===== src/rtl/serial_slice_adder_if.sv =====
// serial_slice_adder_if: operand/handshake/result bundle for the slice-serial adder
interface serial_slice_adder_if #(parameter int WIDTH = 16);
  logic start, sub, carry_in, busy, done, carry_out, overflow, zero;
  logic [WIDTH-1:0] a_in, b_in, sum_out;
  modport master(output start, sub, a_in, b_in, carry_in,
                 input busy, done, sum_out, carry_out, overflow, zero);
  modport slave(input start, sub, a_in, b_in, carry_in,
                output busy, done, sum_out, carry_out, overflow, zero);
endinterface


===== src/rtl/serial_slice_adder.sv =====
// serial_slice_adder: WIDTH-bit add/sub computed SLICE bits per clock, LSB first
module serial_slice_adder #(
  parameter int WIDTH = 16,
  parameter int SLICE = 4
) (
  input logic clk,
  input logic reset,
  serial_slice_adder_if.slave bus
);
  localparam int N = WIDTH / SLICE;
  localparam int KW = N > 1 ? $clog2(N) : 1;
  typedef enum logic {IDLE, RUN} state_t;
  state_t state, state_nx;
  logic [WIDTH-1:0] a_r, b_r, sum_nx;
  logic [SLICE-1:0] a_s, b_s, s;
  logic [KW-1:0] k;
  logic carry_r, c_o, c_msb, last;
  assign bus.busy = state == RUN;
  always_comb begin
    a_s = a_r[k*SLICE +: SLICE];
    b_s = b_r[k*SLICE +: SLICE];
    {c_o, s} = {1'b0, a_s} + {1'b0, b_s} + {{SLICE{1'b0}}, carry_r};
    // sum bit = a ^ b ^ cin, so the carry into the top bit falls out of it
    c_msb = a_s[SLICE-1] ^ b_s[SLICE-1] ^ s[SLICE-1];
    sum_nx = bus.sum_out;
    sum_nx[k*SLICE +: SLICE] = s;
    last = k == KW'(N - 1);
    state_nx = state == IDLE ? (bus.start ? RUN : IDLE) : (last ? IDLE : RUN);
  end
  always_ff @(posedge clk) begin
    if (reset) begin
      state <= IDLE;
      a_r <= '0;
      b_r <= '0;
      k <= '0;
      carry_r <= 1'b0;
      bus.done <= 1'b0;
      bus.sum_out <= '0;
      bus.carry_out <= 1'b0;
      bus.overflow <= 1'b0;
      bus.zero <= 1'b0;
    end else begin
      state <= state_nx;
      bus.done <= 1'b0;
      if (state == IDLE && bus.start) begin
        a_r <= bus.a_in;
        b_r <= bus.sub ? ~bus.b_in : bus.b_in;
        carry_r <= bus.sub | bus.carry_in;
        k <= '0;
        bus.sum_out <= '0;
        bus.carry_out <= 1'b0;
        bus.overflow <= 1'b0;
        bus.zero <= 1'b0;
      end else if (state == RUN) begin
        bus.sum_out <= sum_nx;
        carry_r <= c_o;
        k <= last ? '0 : k + KW'(1);
        if (last) begin
          bus.carry_out <= c_o;
          bus.overflow <= c_msb ^ c_o;
          bus.zero <= sum_nx == '0;
          bus.done <= 1'b1;
        end
      end
    end
  end
endmodule

===== src/flat_wrapper.sv =====
// flat-port wrapper written by rule: the top's interface ports become plain ports
module serial_slice_adder_flat 
#(
  parameter int WIDTH = 16,
  parameter int SLICE = 4
)
  (clk, reset, bus_start, bus_sub, bus_a_in, bus_b_in, bus_carry_in, bus_busy, bus_done, bus_sum_out, bus_carry_out, bus_overflow, bus_zero);
  serial_slice_adder_if #(.WIDTH(WIDTH)) bus_i ();
  input logic clk;
  input logic reset;
  input wire logic [$bits(bus_i.start)-1:0] bus_start;
  input wire logic [$bits(bus_i.sub)-1:0] bus_sub;
  input wire logic [$bits(bus_i.a_in)-1:0] bus_a_in;
  input wire logic [$bits(bus_i.b_in)-1:0] bus_b_in;
  input wire logic [$bits(bus_i.carry_in)-1:0] bus_carry_in;
  output wire logic [$bits(bus_i.busy)-1:0] bus_busy;
  output wire logic [$bits(bus_i.done)-1:0] bus_done;
  output wire logic [$bits(bus_i.sum_out)-1:0] bus_sum_out;
  output wire logic [$bits(bus_i.carry_out)-1:0] bus_carry_out;
  output wire logic [$bits(bus_i.overflow)-1:0] bus_overflow;
  output wire logic [$bits(bus_i.zero)-1:0] bus_zero;
  assign bus_i.start = bus_start;
  assign bus_i.sub = bus_sub;
  assign bus_i.a_in = bus_a_in;
  assign bus_i.b_in = bus_b_in;
  assign bus_i.carry_in = bus_carry_in;
  assign bus_busy = bus_i.busy;
  assign bus_done = bus_i.done;
  assign bus_sum_out = bus_i.sum_out;
  assign bus_carry_out = bus_i.carry_out;
  assign bus_overflow = bus_i.overflow;
  assign bus_zero = bus_i.zero;
  serial_slice_adder #(.WIDTH(WIDTH), .SLICE(SLICE)) u_core (.clk(clk), .reset(reset), .bus(bus_i));
endmodule

===== config.mk =====
export PLATFORM = ihp-sg13g2
export DESIGN_NAME = serial_slice_adder_flat
export DESIGN_NICKNAME = d
export VERILOG_FILES = /design/src/rtl/serial_slice_adder_if.sv /design/src/rtl/serial_slice_adder.sv /design/src/flat_wrapper.sv
export SDC_FILE = /design/constraint.sdc
export NUM_CORES = 1
export LEC_CHECK = 0
export BUFFER_PORTS_ARGS = -buffer_cell sg13g2_buf_2
export CORE_MARGIN = 24
export CORE_UTILIZATION = 35
export CTS_CLUSTER_SIZE = 6
export DETAILED_ROUTE_END_ITERATION = 10
export GPL_ROUTABILITY_DRIVEN = 1
export PLACE_DENSITY = 0.62
export SLEW_MARGIN = 20
export SYNTH_ARGS = -nofsm -noshare
export SYNTH_HDL_FRONTEND = slang
export SYNTH_SLANG_ARGS = --single-unit

===== constraint.sdc =====
create_clock -name clk -period 2 [get_ports clk]
set_clock_uncertainty 0.15 [all_clocks]
set_input_delay 0.4 -clock clk [delete_from_list [all_inputs] [get_ports clk]]
set_output_delay 0.4 -clock clk [all_outputs]
set_load 0.01 [all_outputs]

* Word level (Yosys, flattened, before mapping)
Cells that the tools add are included.
Cells by class: bitwise operators 6, mux-type cells 9, reduce and logical (&&, ||, !) cells 6, shifts and indexed selects 4, eq/ne operators 1, add/sub/neg operators 4
Operator list (count):
- negator 4 -> 34 bit | 1
- variable shift 4 x 34 -> 16 bit, first input constant | 1
- indexed part select 4 x 34 -> 16 bit | 1
- indexed part select 16 x 5 -> 4 bit | 2
- bitwise mux 16 bit | 1
- logical NOT 16 bit | 1
- 2-to-1 mux 16 bit | 1
- inverter 16 bit | 1
- 2-to-1 mux 1 bit | 6
- adder 4 x 4 -> 5 bit | 1
- adder 5 x 1 -> 5 bit | 1
- OR reduction 3 bit | 1
- XOR 1 bit | 3
- adder 2 x 1 -> 2 bit, second input constant | 1
- equality test 2 bit, second input constant | 1
- 2-to-1 mux 2 bit | 1
- AND reduction 2 bit | 1
- nonzero test 2 bit | 1
- OR reduction 2 bit | 1
- logical AND 1 bit | 1
- inverter 1 bit | 1
- bitwise OR 1 bit | 1
Storage, ports and cells: input port bits 37, logic and storage cells 40, output and inout port bits 21, flip-flop bits (word level) 56

* Longest topological paths before layout
Gate-level depths: netlist of run 1.
depth in word-level cells 6, gate-level depth with buffers 9, depth with buffers taken out 7

* Worst setup path after synthesis of run 1
OpenSTA, ideal clock, no wires.
path kind reg2reg, from register u_core.k[0], to register, netlist name u_core.bus.zero, path slack 0.346 ns, arrival 1.365 ns, cell stages (with the launch flop) 9, library setup time 0.138 ns, clock period less this slack 1.654 ns, path buffers 1, required time 1.712 ns, cell sequence dfrbpq_1 -> buf_16 -> mux4_1 -> o21ai_1 -> a21oi_2 -> nor2_1 -> xnor2_1 -> or4_1 -> a221oi_1
On the way: longest elaborated chain between the ends 6, elaborated cells on any way between the ends 11, classes of those cells add/sub (3); eq/ne (1); shift (4); mux (1); reduce/logical (2)
Ends and longest elaborated chain:
- start, declared | line serial_slice_adder.sv:16 | logic [KW-1:0] k;
- start signal, assigned | line serial_slice_adder.sv:57 | k <= last ? '0 : k + KW'(1);
- indexed part select 16 x 5 -> 4 bit, on equally long branches | line serial_slice_adder.sv:20, serial_slice_adder.sv:21
- adder 4 x 4 -> 5 bit | line serial_slice_adder.sv:22 | {c_o, s} = {1'b0, a_s} + {1'b0, b_s} + {{SLICE{1'b0}}, carry_r};
- adder 5 x 1 -> 5 bit | line serial_slice_adder.sv:22
- indexed part select 4 x 34 -> 16 bit | line serial_slice_adder.sv:26 | sum_nx[k*SLICE +: SLICE] = s;
- bitwise mux 16 bit | line serial_slice_adder.sv:26
- logical NOT 16 bit | line serial_slice_adder.sv:61 | bus.zero <= sum_nx == '0;
Several ways; a longest one is shown, not always the timed one. A chain may end at the register's enable or synchronous reset.

* Worst setup path after layout of run 1
from register u_core.k[0], to register, netlist name u_core.bus.zero
On the way: longest elaborated chain between the ends 6, elaborated cells on any way between the ends 11, classes of those cells add/sub (3); eq/ne (1); shift (4); mux (1); reduce/logical (2)
Ends and longest elaborated chain (line):
- indexed part select 16 x 5 -> 4 bit, on equally long branches | serial_slice_adder.sv:20, serial_slice_adder.sv:21
- adder 4 x 4 -> 5 bit | serial_slice_adder.sv:22
- adder 5 x 1 -> 5 bit | serial_slice_adder.sv:22
- indexed part select 4 x 34 -> 16 bit | serial_slice_adder.sv:26
- bitwise mux 16 bit | serial_slice_adder.sv:26
- logical NOT 16 bit | serial_slice_adder.sv:61
Several ways; a longest one is shown, not always the timed one.

==> metrics.txt, run 1 <==
TritonCTS clock tree=built; global routing usage summed across all routing layers=0.0494; buffer and inverter count on the worst path=1; count of final max-slew check failures=0; diode count=0; largest cells by area after synthesis=sg13g2_dfrbpq_1 50%, sg13g2_nor2_1 6.7%, sg13g2_nand2_1 6.2%, sg13g2_a21oi_1 5.6%, sg13g2_mux4_1 5.5%; pins over their fanout limit=0; H-tree Lvls=3; timing-limited maximum frequency=560 MHz; proportion of power drawn by flip-flops and latches=0.703; worst voltage drop across the vdd grid=~4.5 mV; residual antenna-violating net count after detailed routing=0; Synthesis Warnings=1; post-placement cell count=444; Gate power share=0.118; Min Hold Slack=154 ps; primary flip-flop cell chosen by synthesis mapping=sg13g2_dfrbpq_1; hold violation total from the final report=0; XOR/XNOR Fraction of Synth Area=0.0660; setup_tns=0 ps; most area-hungry cell type in the Yosys netlist=sg13g2_dfrbpq_1; site row count=32; required time worst endpoint=around 2000 ps; wire length of the first global-routing pass=17000 microns; outcome=completed; drt total wl=10700 microns; top-level I/O count=58; count of fill cells added during filler insertion=about 960; final instance area=6520 sq um; count of hold-fix buffers inserted at cts=0; synthesized netlist cell count=approximately 330; crit-path max cell delay=roughly 290 ps; transition time of the tightest slew-check pin=361 ps; period utilisation layout=0.893; clock network fraction of total power=0.180; Internal Pwr Total=1.86 mW; maximum number of pins on one net before global-route repair=9; detailed placer's ending HPWL=8750 microns; # DRC=0; instance area at placement=about 6400 sq um; chip height=173 microns; effective utilization at floorplan=0.363; Clock Latency Late Sink=~240 ps; share of the synthesized area in compound gates (AO/OA/AOI/OAI)=0.0894; main combinational cell family by area after synthesis=simple AND/OR/NAND/NOR gates; register area share after synthesis=0.499; first-pass iteration count of the detailed router=4; Pwr Density=349 nW/um^2; vias in the first global route=around 2600; non-filler instance count after layout=454; Synth cell types=26; highest fanout seen on the critical path=7; Post-Syn Area per Cell=16.9 sq um; number of max-cap violations=0; simple logic cell fraction of the synthesized area=0.227; Core Footprint=around 15000 sq um; Crit path max-delay family=simple AND/OR/NAND/NOR gates; largest buffer count on any clock path=2; number of buffers added on ports=57; CP Launch Type=register; antenna violations before repair=0; via count normalized by instance count=5.30; Tapcell Cnt=0; mean routed wirelength per cell=23.7 microns; area of the die=30100 sq um; DRC marker count from the first detailed-route iteration=125; final-report setup violation count=0; Switching Power=0.415 mW; horizontal die dimension=173 microns; share of total power consumed by net switching=0.182; Post-Syn Area=5500 sq um; arrival time worst endpoint=~1700 ps; clock root buffer=sg13g2_buf_4; portion of synthesized cell area occupied by the leading cell type=0.499; leakage dissipation=561 nW; post-synthesis mux area share=0.0686; RePlAce Congestion=about 0.52; time the final worst path needs with I/O delays and setup=1790 ps; Max stage delay cell, worst path=sg13g2_mux4_1; # nets final=around 490; class of the most critical setup path=register to register; max_slew headroom=0.856; Register Area=~2700 sq um; RSZ-0062 raised after global routing=no; Area Growth Syn to Fin=18.4%; multi-input logic area=2480 sq um; sort of element at the end of the critical path=register; total clock buffers created by CTS=9; fraction of final layout cells with drive strength greater than 1=0.152; clock edge transition at the registers on the reported setup and hold paths=60 ps; Remaining Overflow, GRT=0; Hold Path Class=register to register; CP Cell Sequence=buf_1 -> mux4_1 -> xor2_1 -> nand3_1 -> nand2b_1 -> o21ai_1 -> and3_1 -> a221oi_1; overall via count from detail_route=2407; synthesis-stage register bit count=56; Num Clock Sinks=56
==> final timing paths <==
check | from | endpoint | slack [ps] | depth (start not counted)
min | u_core.a_r[4] | u_core.a_r[4] | 150 | 2
max | u_core.k[0] | u_core.bus.zero | 210 | 8
min reg2reg | u_core.a_r[4] | u_core.a_r[4] | 150 | 2
max reg2reg | u_core.k[0] | u_core.bus.zero | 210 | 8
==> logic make-up after synthesis <==
logic type | Yosys count
simple gates | 154
flops | 56
compound gates | 52
buf+inv | 26
xor+xnor | 25
mux | 12
other cells | 1
==> Yosys cell counts, types with 2 or more instances <==
library cell,count
sg13g2_and3_1,4
sg13g2_mux2_1,4
sg13g2_or2_1,2
sg13g2_buf_8,3
sg13g2_xor2_1,18
sg13g2_a221oi_1,2
sg13g2_a21oi_1,34
sg13g2_inv_1,3
sg13g2_nand2b_1,3
sg13g2_nand3_1,4
sg13g2_buf_1,19
sg13g2_xnor2_1,7
sg13g2_nand2_1,47
sg13g2_dfrbpq_1,56
sg13g2_o21ai_1,14
sg13g2_nor3_1,24
sg13g2_mux4_1,8
sg13g2_nor4_1,5
sg13g2_nor2b_1,9
sg13g2_nor2_1,51
sg13g2_and2_1,4
==> final cells by class <==
cell class / instances / share of cell area
Inverter: 3 / 0.00251
Tie cell: 56 / 0.0624
Clock buffer: 9 / 0.0201
Multi-Input combinational cell: 243 / 0.381
Sequential cell: 56 / 0.421
Timing Repair Buffer: 87 / 0.113
==> registers in the layout (all words and copies together), names as in the netlist, 2 cells and up <==
signal / flops
u_core.k: 2
u_core.b_r: 16
u_core.a_r: 16
u_core.bus.sum_out: 16
==> through the flow <==
step | utilization | setup WS (ps) | total power, mW
6_report | 0.430 | 214 | 2.28
5_1_grt | 0.430 | 115 | 2.36
3_3_place_gp | 0.421 | 224 | 1.88
3_5_place_dp | 0.421 | 119 | 1.89
2_1_floorplan | - | 346 | 1.81
4_1_cts | 0.429 | 99.9 | 2.29
==> cell usage in the layout, fill, tap and decap left out, types with 4 or more instances in the layout <==
| cell type | count |
|---|---|
| sg13g2_nand3_1 | 4 |
| sg13g2_nor3_1 | 24 |
| sg13g2_nor4_1 | 5 |
| sg13g2_nor2_1 | 51 |
| sg13g2_nor2b_1 | 9 |
| sg13g2_nand2_1 | 47 |
| sg13g2_buf_2 | 58 |
| sg13g2_mux4_1 | 8 |
| sg13g2_dfrbpq_1 | 55 |
| sg13g2_buf_1 | 29 |
| sg13g2_tiehi | 56 |
| sg13g2_mux2_1 | 4 |
| sg13g2_o21ai_1 | 14 |
| sg13g2_buf_4 | 9 |
| sg13g2_xnor2_1 | 7 |
| sg13g2_xor2_1 | 18 |
| sg13g2_and2_1 | 4 |
| sg13g2_and3_1 | 4 |
| sg13g2_a21oi_1 | 34 |
==> worst reg2reg max path, stage delays in order (launching register included) <==
cell             delay, ps
sg13g2_dfrbpq_2        280
sg13g2_buf_1           170
sg13g2_mux4_1          290
sg13g2_xor2_1          240
sg13g2_nand3_1         130
sg13g2_nand2b_1         60
sg13g2_o21ai_1          70
sg13g2_and3_1          100
sg13g2_a221oi_1        150
==> routing by layer <==
layer | routed length [microns] | global-route usage | share of wire
Metal4 | 59 | 0 | 0.0055
Metal5 | 0 | 0 | 0
Metal3 | 4910 | 0.0827 | 0.46
Metal2 | 5770 | 0.119 | 0.54
==> power by group through the flow <==
stage	clock, mW	combinational (mW)	sequential [mW]
after floorplan	0	0.198	1.61
after global placement	0	0.262	1.62
after detailed placement	0	0.265	1.62
after CTS	0.420	0.266	1.60
after global routing	0.458	0.303	1.60
final	0.409	0.268	1.60
==> timing repair <==
item | CTS | global route
endpoints found under the hold margin | 0 | 0
resized for setup | 0 | 1
setup endpoints to repair | 0 | 1
setup buffers | 0 | 1
(Power assumes the default switching activity.)
==> inputs of run 2 (changes only) <==
--- a/config.mk
+++ b/config.mk
@@ -13,3 +13,2 @@
 export GPL_ROUTABILITY_DRIVEN = 1
-export PLACE_DENSITY = 0.62
 export SLEW_MARGIN = 20
==> constraint.sdc (replaced) <==
create_clock -name clk -period 2 [get_ports clk]
set_clock_uncertainty 0.15 [all_clocks]
set_input_delay 0.2 -clock clk [delete_from_list [all_inputs] [get_ports clk]]
set_output_delay 0.2 -clock clk [all_outputs]
set_load 0.01 [all_outputs]
==> run 2 against run 1 <==
Effect of this change: global-route usage about the same; die area unchanged; setup slack got worse by 83 ps; wire length about the same; register-to-register slack got worse by 80 ps; critical path depth is the same; combinational power rose by 7.8%; maximum frequency down 4.5%; critical endpoint unchanged.
==> metrics.txt, run 2 (same netlist as run 1, synthesis figures left out) <==
CP Launch Type=register; count of final max-slew check failures=0; chip height=173 microns; post-placement cell count=442; site row count=32; hold violation total from the final report=0; top-level I/O count=58; non-filler instance count after layout=468; final design utilization=0.447; maximum number of pins on one net before global-route repair=9; number of max-cap violations=0; RePlAce Congestion=0.508; horizontal die dimension=173 microns; TritonCTS clock tree=built; antenna violations before repair=0; area of the die=roughly 30000 sq um; Num Clock Sinks=56; RSZ-0062 raised after global routing=no; hold path startpoint=bus_start; residual antenna-violating net count after detailed routing=0; effective utilization at floorplan=0.363; outcome=completed; time the final worst path needs with I/O delays and setup=1870 ps; diode count=0; most used cells in the layout excluding fill and tap cells=58 x sg13g2_buf_2, 56 x sg13g2_dfrbpq_1, 56 x sg13g2_tiehi; mean routed wirelength per cell=22.9 microns; vias in the first global route=2738; Hold Path Class=input pin to register; count of fill cells added during filler insertion=around 950; number of cells on the worst hold path=3; arrival time worst endpoint=roughly 1800 ps; class of the most critical setup path=register to register; total clock buffers created by CTS=9; period utilisation layout=0.935; timing-limited maximum frequency=around 530 MHz; Area Growth Syn to Fin=23.1%; clock edge transition at the registers on the reported setup and hold paths=around 50 ps; detailed placer's ending HPWL=around 8600 microns; multi-input logic area=2480 sq um; overall via count from detail_route=2502; Pwr Density=between 300 and 400 nW/um^2; drt total wl=10700 microns; Critical R2R Launch=u_core.k[0]; final-report setup violation count=0; setup repair bufs after CTS=0; Core Footprint=15200 sq um; Clock Latency Late Sink=240 ps; setup_tns=0 ps; number of buffers added on ports=57; largest buffer count on any clock path=2; power after layout=2.28 mW; terminus of the critical flop-to-flop path=u_core.bus.zero; pins over their fanout limit=0; fraction of final layout cells with drive strength greater than 1=0.145; DRC marker count from the first detailed-route iteration=129; hold endpoint=u_core.bus.busy; clock root buffer=sg13g2_buf_4; sort of element at the end of the critical path=register; worst reg2reg setup slack=130 ps; Remaining Overflow, GRT=0; global routing usage summed across all routing layers=0.0490; transition time of the tightest slew-check pin=359 ps; worst r2r path cells=8; Register Area=2740 sq um; max_slew headroom=0.857; required time worst endpoint=1950 ps; # DRC=0; # nets final=507; first-pass iteration count of the detailed router=4; most common cell after layout, fill and taps aside=sg13g2_buf_2; leakage dissipation=550 nW; wire length of the first global-routing pass=17000 microns; Tapcell Cnt=0; worst voltage drop across the vdd grid=3.89 mV; via count normalized by instance count=5.35; H-tree Lvls=3; highest fanout seen on the critical path=6; largest registers=u_core.a_r (16), u_core.b_r (16), u_core.bus.sum_out (16)
==> run 2: cell types whose count changed in the layout (fill, tap and decap cells not counted) <==
cell / change
sg13g2_buf_1: -3
sg13g2_dfrbpq_1: +1
sg13g2_dfrbpq_2: -1
sg13g2_dlygate4sd3_1: +17
==> run 2: worst max-delay path by stage <==
stage | slack, ps | depth (start not counted) | endpoint | from
finish | 130 | 8 | u_core.bus.zero | u_core.k[0]
global route | 20 | 8 | u_core.bus.zero | u_core.k[0]
CTS | 90 | 8 | u_core.bus.zero | u_core.k[0]
detailed placement | 110 | 8 | u_core.bus.zero | u_core.k[0]
global placement | 200 | 8 | u_core.bus.zero | u_core.k[0]
floorplan | 350 | 8 | u_core.bus.zero | u_core.k[0]
==> run 2: cell type report <==
class                      instances  share of cell area
tie                               56              0.0600
clock buffer                       9              0.0193
multi-input combinational        243               0.366
inverter                           3             0.00241
timing repair buffer             101               0.147
sequential                        56               0.405
==> run 2: per-stage QoR <==
| stage | setup slack, ps | area [sq um] | hold slack (ps) |
|---|---|---|---|
| 3_5_place_dp | 109 | 6360 | 143 |
| 3_3_place_gp | 197 | 6360 | 137 |
| 5_1_grt | 21.7 | 6770 | 5.56 |
| 4_1_cts | 90.5 | 6770 | 6.43 |
| 2_1_floorplan | 346 | 5900 | 127 |
| 6_report | 131 | 6770 | 22.7 |
==> run 2: routing by layer <==
layer	track usage	up-vias	routed length, microns
Metal5	0	-	0
Metal4	0.000293	0	133
Metal3	0.0792	24	4830
Metal2	0.121	1101	5770
Metal1	-	1377	-
==> run 2: report_power, final <==
| group | switching, mW | total [mW] | internal (mW) |
|---|---|---|---|
| combinational | 0.153 | 0.289 | 0.137 |
| sequential | 0.0242 | 1.60 | 1.57 |
| clock | 0.227 | 0.393 | 0.166 |
| total | 0.403 | 2.28 | 1.88 |
==> run 2: timing repair <==
action | in CTS | in global routing
endpoints found under the hold margin | 17 | 0
setup endpoints to repair | 0 | 1
resized for setup | 0 | 1
hold buffers | 17 | 0
==> run 2: critical path, cell delays in order (launching register included) <==
cell,delay [ps]
sg13g2_dfrbpq_1,260
sg13g2_buf_1,190
sg13g2_mux4_1,300
sg13g2_nor2_1,100
sg13g2_a21oi_2,80
sg13g2_nor2_1,130
sg13g2_xnor2_1,180
sg13g2_or4_1,240
sg13g2_a221oi_1,120
==> inputs of run 3 (changes only) <==
- PLACE_DENSITY: not set -> 0.67
- clock period: 2 -> 1.8 ns (I/O delays scaled with it)
==> run 3 against run 2 <==
Effect of this change: die area is the same; setup slack lost 44 ps; count of clock-buffer cells in the layout unchanged; critical path depth shrank 1; wire length is 2.8% higher; core utilization increased by 0.80 points; maximum frequency up 9.1%; power increased by 12%; hold slack worse by 4.3 ps; final cell count grew 2.6%; largest cell class unchanged.
==> metrics.txt, run 3 (same netlist as run 1, synthesis figures left out) <==
outcome=completed; hold path startpoint=bus_b_in[11]; post-placement cell count=447; clock root buffer=sg13g2_buf_4; antenna violations before repair=0; final worst-path setup slack=86.8 ps; worst voltage drop across the vdd grid=5.32 mV; Num Clock Sinks=56; Crit path max-delay family=multiplexers; number of max-cap violations=0; crit-path max cell delay=330 ps; detailed placer's ending HPWL=8760 microns; wire length of the first global-routing pass=roughly 18000 microns; largest registers=u_core.a_r (16), u_core.b_r (16), u_core.bus.sum_out (16); # nets final=519; chip height=173 microns; residual antenna-violating net count after detailed routing=0; class of the most critical setup path=register to register; most used cells in the layout excluding fill and tap cells=59 x sg13g2_buf_2, 56 x sg13g2_tiehi, 54 x sg13g2_dfrbpq_1; Remaining Overflow, GRT=0; non-filler instance count after layout=480; global routing usage summed across all routing layers=0.0508; first-pass iteration count of the detailed router=4; hold violation total from the final report=0; # DRC=0; most common cell type on the critical path=sg13g2_buf_1; largest buffer count on any clock path=2; Clock Latency Late Sink=240 ps; count of fill cells added during filler insertion=between 900 and 1000; pins over their fanout limit=0; area of the die=30100 sq um; total clock buffers created by CTS=9; overall via count from detail_route=around 2500; clock edge transition at the registers on the reported setup and hold paths=50 ps; DRC marker count from the first detailed-route iteration=122; top-level I/O count=58; drt total wl=11000 microns; via count normalized by instance count=5.30; CP Cell Sequence=buf_1 -> buf_1 -> mux4_1 -> xor2_1 -> xnor2_1 -> or4_1 -> a221oi_1; period utilisation layout=0.952; Register Area=roughly 2700 sq um; time the final worst path needs with I/O delays and setup=1710 ps; multi-input logic area=2480 sq um; highest fanout seen on the critical path=7; diode count=0; horizontal die dimension=173 microns; arrival time worst endpoint=~1700 ps; effective utilization at floorplan=0.363; power after layout=2.56 mW; number of buffers added on ports=57; final-report setup violation count=0; H-tree Lvls=3; transition time of the tightest slew-check pin=370 ps; mean routed wirelength per cell=~23 microns; CP Launch Type=register; Area Growth Syn to Fin=25.3%; Critical R2R Launch=u_core.k[0]; count of final max-slew check failures=0; fraction of final layout cells with drive strength greater than 1=0.152; Worst setup startpoint=u_core.k[0]; vias in the first global route=2739; Tapcell Cnt=0; Max stage delay cell, worst path=sg13g2_mux4_1; Pwr Density=371 nW/um^2; Hold Path Class=input pin to register; RePlAce Congestion=0.529; timing-limited maximum frequency=584 MHz; required time worst endpoint=between 1500 and 2000 ps; max_slew headroom=0.853; leakage dissipation=approximately 540 nW; most common cell after layout, fill and taps aside=sg13g2_buf_2; site row count=32; sort of element at the end of the critical path=register; maximum number of pins on one net before global-route repair=9; TritonCTS clock tree=built; buffer and inverter count on the worst path=2; worst setup slack before clock tree synthesis=-57.5 ps; Core Footprint=around 15000 sq um
==> run 3: cell types whose count changed in the layout (fill, tap and decap cells not counted), sizes merged <==
cell / change
dlygate4sd3: +1
buf: +11
==> run 3: per-layer routing <==
metal | GRT usage | share of wire | wire (microns)
Metal2 | 0.127 | 0.55 | 6080
Metal3 | 0.0809 | 0.44 | 4850
Metal4 | 0 | 0.0092 | 102
Metal5 | 0 | 0 | 0
==> run 3: final cells by class <==
class,instances,area share
Inverter,3,0.00237
Timing Repair Buffer,113,0.161
Sequential cell,56,0.399
Clock buffer,9,0.0190
Multi-Input combinational cell,243,0.360
Tie cell,56,0.0590
==> run 3: what timing repair did <==
item / 4_1_cts / 5_1_grt
hold buffers: 18 / 0
hold endpoints to repair: 18 / 0
endpoints found under the setup margin: 7 / 10
gates resized for setup: 1 / 2
pin swaps: 0 / 4
setup buffers: 0 / 6
==> run 3: final timing paths <==
| path | end | slack [ps] | cells past startpoint |
|---|---|---|---|
| max | u_core.bus.zero | 90 | 7 |
| min | u_core.b_r[11] | 20 | 4 |
| max reg2reg | u_core.bus.zero | 90 | 7 |
| min reg2reg | u_core.bus.sum_out[12] | 150 | 2 |
==> run 3: per-stage QoR <==
| stage | area (sq um) | hold WS (ps) | TNS [ps] | util |
|---|---|---|---|---|
| after floorplan | 5900 | 127 | 0 | - |
| after global placement | 6400 | 140 | 0 | 0.422 |
| after detailed placement | 6400 | 141 | -228 | 0.422 |
| after CTS | 6820 | 12.5 | 0 | 0.450 |
| after global routing | 6890 | 9.15 | -15.5 | 0.455 |
| final | 6890 | 18.3 | 0 | 0.455 |
==> run 3: worst register-to-register path: cells and delay by family, from the launching register on <==
kind,cells,stage delay [ps]
xor gates and xnor gates,2,260
buffers and inverters,2,230
and+or+nand+nor,1,220
muxes,1,330
AOI/OAI and AO/OA,1,120
DFF,1,250
==> run 3: power by group <==
part / internal (mW) / switching [mW] / total, mW
clock: 0.185 / 0.260 / 0.445
sequential: 1.75 / 0.0266 / 1.78
combinational: 0.165 / 0.173 / 0.338
